## src/rtl/bit_serializer.sv

```systemverilog
// bit_serializer: parallel-to-serial front end for the sequence detectors.
// Accepts WIDTH-bit words on a valid/ready handshake and shifts them out one
// bit per clock on sout (qualified by sout_valid). A new word can be taken
// during the last bit of the current one, so consecutive words stream with no
// idle gap and patterns crossing a word boundary reach the detector intact.
module bit_serializer #(
  parameter int WIDTH     = 8,
  parameter bit MSB_FIRST = 1'b1,
  parameter bit IDLE_BIT  = 1'b0
) (
  input  logic                     clk,
  input  logic                     rst,
  input  logic [WIDTH-1:0]         data_in,
  input  logic                     load_valid,
  output logic                     load_ready,
  output logic                     sout,
  output logic                     sout_valid,
  output logic                     busy,
  output logic [$clog2(WIDTH)-1:0] bit_idx,
  output logic [7:0]               words_sent,
  output logic [1:0]               PS_out
);

  localparam int IW = $clog2(WIDTH);
  localparam logic [IW-1:0] LAST_IDX = IW'(WIDTH - 1);

  typedef enum logic [1:0] {
    S_IDLE  = 2'b00,
    S_SHIFT = 2'b01
  } state_t;

  state_t           state_q, state_d;
  logic [WIDTH-1:0] shreg_q, shreg_d;
  logic [IW-1:0]    idx_q, idx_d;
  logic [7:0]       words_q, words_d;
  logic             sout_q, sout_d;
  logic             sv_q, sv_d;
  logic             accept;

  // The bit that goes out first from a given shift-register value.
  function automatic logic head_bit(input logic [WIDTH-1:0] s);
    return MSB_FIRST ? s[WIDTH-1] : s[0];
  endfunction

  // Move the next bit into the head position.
  function automatic logic [WIDTH-1:0] advance(input logic [WIDTH-1:0] s);
    return MSB_FIRST ? {s[WIDTH-2:0], 1'b0} : {1'b0, s[WIDTH-1:1]};
  endfunction

  // Ready depends only on state and position, never on load_valid.
  assign load_ready = (state_q == S_IDLE) ||
                      ((state_q == S_SHIFT) && (idx_q == LAST_IDX));
  assign accept     = load_valid && load_ready;

  // Next-state, shift and counter logic; sout is precomputed from the next
  // shift-register value so the output stays a plain flop.
  always_comb begin
    state_d = state_q;
    shreg_d = shreg_q;
    idx_d   = idx_q;
    words_d = words_q;
    case (state_q)
      S_IDLE: begin
        idx_d = '0;
        if (accept) begin
          shreg_d = data_in;
          state_d = S_SHIFT;
        end
      end
      S_SHIFT: begin
        if (idx_q != LAST_IDX) begin
          shreg_d = advance(shreg_q);
          idx_d   = idx_q + 1'b1;
        end else begin
          // Last bit leaves the line on this edge: the word is complete.
          words_d = words_q + 8'd1;
          idx_d   = '0;
          if (accept) begin
            shreg_d = data_in;
          end else begin
            state_d = S_IDLE;
          end
        end
      end
      default: begin
        state_d = S_IDLE;
        idx_d   = '0;
      end
    endcase
    sout_d = (state_d == S_SHIFT) ? head_bit(shreg_d) : IDLE_BIT;
    sv_d   = (state_d == S_SHIFT);
  end

  // State and datapath registers; reset discards any partial word.
  always_ff @(posedge clk or posedge rst) begin
    if (rst) begin
      state_q <= S_IDLE;
      shreg_q <= '0;
      idx_q   <= '0;
      words_q <= 8'd0;
      sout_q  <= IDLE_BIT;
      sv_q    <= 1'b0;
    end else begin
      state_q <= state_d;
      shreg_q <= shreg_d;
      idx_q   <= idx_d;
      words_q <= words_d;
      sout_q  <= sout_d;
      sv_q    <= sv_d;
    end
  end

  assign sout       = sout_q;
  assign sout_valid = sv_q;
  assign busy       = (state_q == S_SHIFT);
  assign bit_idx    = idx_q;
  assign words_sent = words_q;
  assign PS_out     = state_q;

endmodule

```

## config.mk

```make
export PLATFORM = ihp-sg13g2
export DESIGN_NAME = bit_serializer
export DESIGN_NICKNAME = d
export VERILOG_FILES = /design/src/rtl/bit_serializer.sv
export SDC_FILE = /design/constraint.sdc
export NUM_CORES = 1
export LEC_CHECK = 0
export ABC_AREA = 1
export BUFFER_PORTS_ARGS = -buffer_cell sg13g2_buf_4
export CAP_MARGIN = 15
export CORE_MARGIN = 22
export CORE_UTILIZATION = 40
export DETAILED_ROUTE_END_ITERATION = 12
export PLACE_DENSITY = 0.72
export SLEW_MARGIN = 40
export SYNTH_ARGS = -nofsm -noshare
export SYNTH_HDL_FRONTEND = slang
export SYNTH_SLANG_ARGS = --single-unit
export TNS_END_PERCENT = 10
```

## constraint.sdc

```tcl
create_clock -name clk -period 1.56 [get_ports clk]
set_input_delay 0.39 -clock clk [delete_from_list [all_inputs] [get_ports clk]]
set_output_delay 0.39 -clock clk [all_outputs]
set_load 0.02 [all_outputs]
```

==> impl_metrics.yaml <==
layout:
  area_delta_synth_final_pct: 25.4
  post-route-util_pct: 53.6
  drive_gt1_share_pct: 25.4
  n_fill_cell: 212
  layout.nets: 143
  antenna_cells: 0
  finish.instance_area_mm2: 0.00207
cts:
  cts_resized: 0
  cts_tree: "done"
  cts_setup_buffers: 0
  cts.sinks: 20
  cts_max_level: 2
  holdBufCountCts: 0
  path_clk_slew_ns: 0.05
  cts_buffers: 5
  cts_root_buffer: "buf_2"
  clockBufferDepth: 2
  clock_latency_ns: 0.19
floorplanning:
  dieHeight_um: 108
  pin_count: 28
  rows: 16
  dieArea_mm2: 0.0117
  start_util_pct: 42.7
  die_x_um: 108
  coreArea_mm2: 0.00386
  nWellTaps: 0
worst_hold_path:
  holdCritStartpoint: "shreg_q[0]"
  hp-class: "reg2reg"
setup_path:
  arrival_ns: 0.91
  endpoint_kind: "primary output"
  r2r_start: "bit_idx[0]"
  cp.required_ns: 1.17
  slowest_stage: "dfrbpq_1"
  worst-path-max-fanout: 5
  slowest_delay_ns: 0.24
  crit_chain: "nand2_2 -> o21ai_1 -> buf_4"
  startpoint_type: "flip-flop"
  startpoint: "bit_idx[0]"
  critPathKind: "reg2out"
  crit_family: "flip-flops"
  critPathBufInv: 1
detailed_routing:
  wl_um: 2750
  drtIter0Drc: 35
  drc: 0
  routed_via_density: 5.32
  drt.antenna.violating_nets: 0
  drtPass1Iterations: 4
  vias: 692
  wl_per_cell_um: 21.2
power_and_ir_drop:
  comb_power_share_pct: 30.5
  clkPwrFrac_pct: 9.7
  internal-power_mw: 1.24
  vdd_drop_max_mv: 5.81
  pwr-share-seq_pct: 59.8
  cellPowerDensity_mw_per_mm2: 818
  sw_frac_of_total_pct: 26.6
  p_leak_nw: 126
  power.net_switching_uw: 451
synthesis:
  yosys_warnings: 1
  synth_xor_xnor_area_share_pct: 4.40
  synth_area_mm2: 0.00165
  avgSynthCellArea_um2: 16.7
  synth-seq-cells: 20
  synth.area.mux_share_pct: 1.10
  yosys.area_share.simple_pct: 17.1
  synth_compound_area_share_pct: 10.5
  synth_seq_area_share_pct: 59.4
  syn_nets: 110
  ys_types: 18
  syn_inst: 99
  synth_comb_area_leader: "simple AND/OR/NAND/NOR gates"
timing:
  relSlewSlack_pct: 89.7
  hold_viol_final: 0
  fin_crit_ns: 1.30
  tightest_slew_ns: 0.259
  final.setup_skew_ns: 0.00734
  drv_fanout: 0
  hold_slack_ns: 0.307
  setup_viol: 0
  fmax_ghz: 0.766
  rsz0062_at_grt: "false"
  drv_slew: 0
  setup_tns_ns: 0
  timing.final.crit_share_pct: 83.6
place:
  dp_hpwl_um: 2280
  port_buffers: 26
  place_congestion: 0.530
  placed_area_mm2: 0.00202
global_route:
  grt_antenna_before_repair: 0
  grt-ovfl-total: 0
  grt_max_degree: 9
  grt_pass1_wl_um: 4580
  first_global_vias: 736
  grtUsageTotal_pct: 3.66
outcome:
  outcome: "finished, final reports clean"
job:
  drv_cap: 0
[per-stage QoR]
step	total power [mW]	cells	worst slack, ns
after global routing	1.79	130	0.153
after global placement	1.54	125	0.488
after detailed placement	1.55	125	0.430
after floorplan	1.31	99	0.468
final	1.69	130	0.255
after CTS	1.71	130	0.237
[layout by cell type (no fill, tap or decap)]
cell type and count:
xor2_1 1, xnor2_1 4, nor3_2 1, buf_4 26
buf_1 6, nand3_1 3, nor2b_1 6, inv_1 13
nand2_1 20, dfrbpq_1 20, buf_2 5, nand2_2 1
tielo 1, nand4_1 1, a21oi_1 5, nor2_1 1
o21ai_1 14, nand2b_1 1, mux2_1 1
[cell usage after synthesis (all sizes together)]
library cell	n	share of area, %
nand3	3	1.7
nor2	1	0.44
o21ai	14	7.7
xor2	1	0.88
nor2b	6	3.3
inv	13	4.3
a21oi	5	2.8
nand4	1	0.66
buf	6	2.9
tielo	1	0.44
mux2	1	1.1
xnor2	4	3.5
nand2	21	9.5
nand2b	1	0.55
nor3	1	0.99
dfrbpq	20	59
[power by group through the flow]
stage	Combinational, mW	Sequential [mW]	Clock (mW)
global route	0.574	1.02	0.195
detailed placement	0.526	1.02	0
finish	0.517	1.01	0.164
CTS	0.528	1.01	0.169
floorplan	0.248	1.06	0
global placement	0.524	1.02	0
[layer usage]
| layer | vias up | track usage, % | wire, µm |
|---|---|---|---|
| Metal5 | - | 0 | 0 |
| Metal4 | 0 | 0 | 7 |
| Metal3 | 4 | 6.38 | 1420 |
| Metal2 | 304 | 8.48 | 1330 |
| Metal1 | 384 | - | - |
[cells by family after synthesis]
logic type             count (synthesis)
AND/OR/NAND/NOR                       34
flip-flops                            20
AO/OA/AOI/OAI                         19
buffers and inverters                 19
XOR/XNOR                               5
multiplexers                           1
other                                  1
[flip-flops by register name, indices dropped and copies added, names as in the netlist]
signal / cells
sout: 1
bit_idx: 3
shreg_q: 7
sout_valid: 1
words_sent: 8
[final timing paths]
kind                                  to  slack [ns]  depth (start not counted)
max reg2reg                   shreg_q[4]        0.40                          6
min                           shreg_q[0]        0.31                          2
max in group asynchronous     shreg_q[5]        0.79                          3
max                           load_ready        0.26                          3
min reg2reg                   shreg_q[0]        0.31                          2
min in group asynchronous  words_sent[0]        0.52                          2
[cell type report]
type | instances | area [µm²] | area share (%)
multi-input cells | 59 | 544 | 26.3
tie cells | 1 | 7.26 | 0.351
inverters | 13 | 70.8 | 3.42
repair buffers | 32 | 421 | 20.4
clock buffers | 5 | 45.4 | 2.19
flip-flops and latches | 20 | 980 | 47.4
[worst register-to-register path, stage by stage (launching register included)]
cell,delay [ns]
dfrbpq_1,0.24
nand2_2,0.09
o21ai_1,0.21
buf_1,0.19
buf_1,0.18
nand2_1,0.08
o21ai_1,0.04
(Power assumes the default switching activity.)
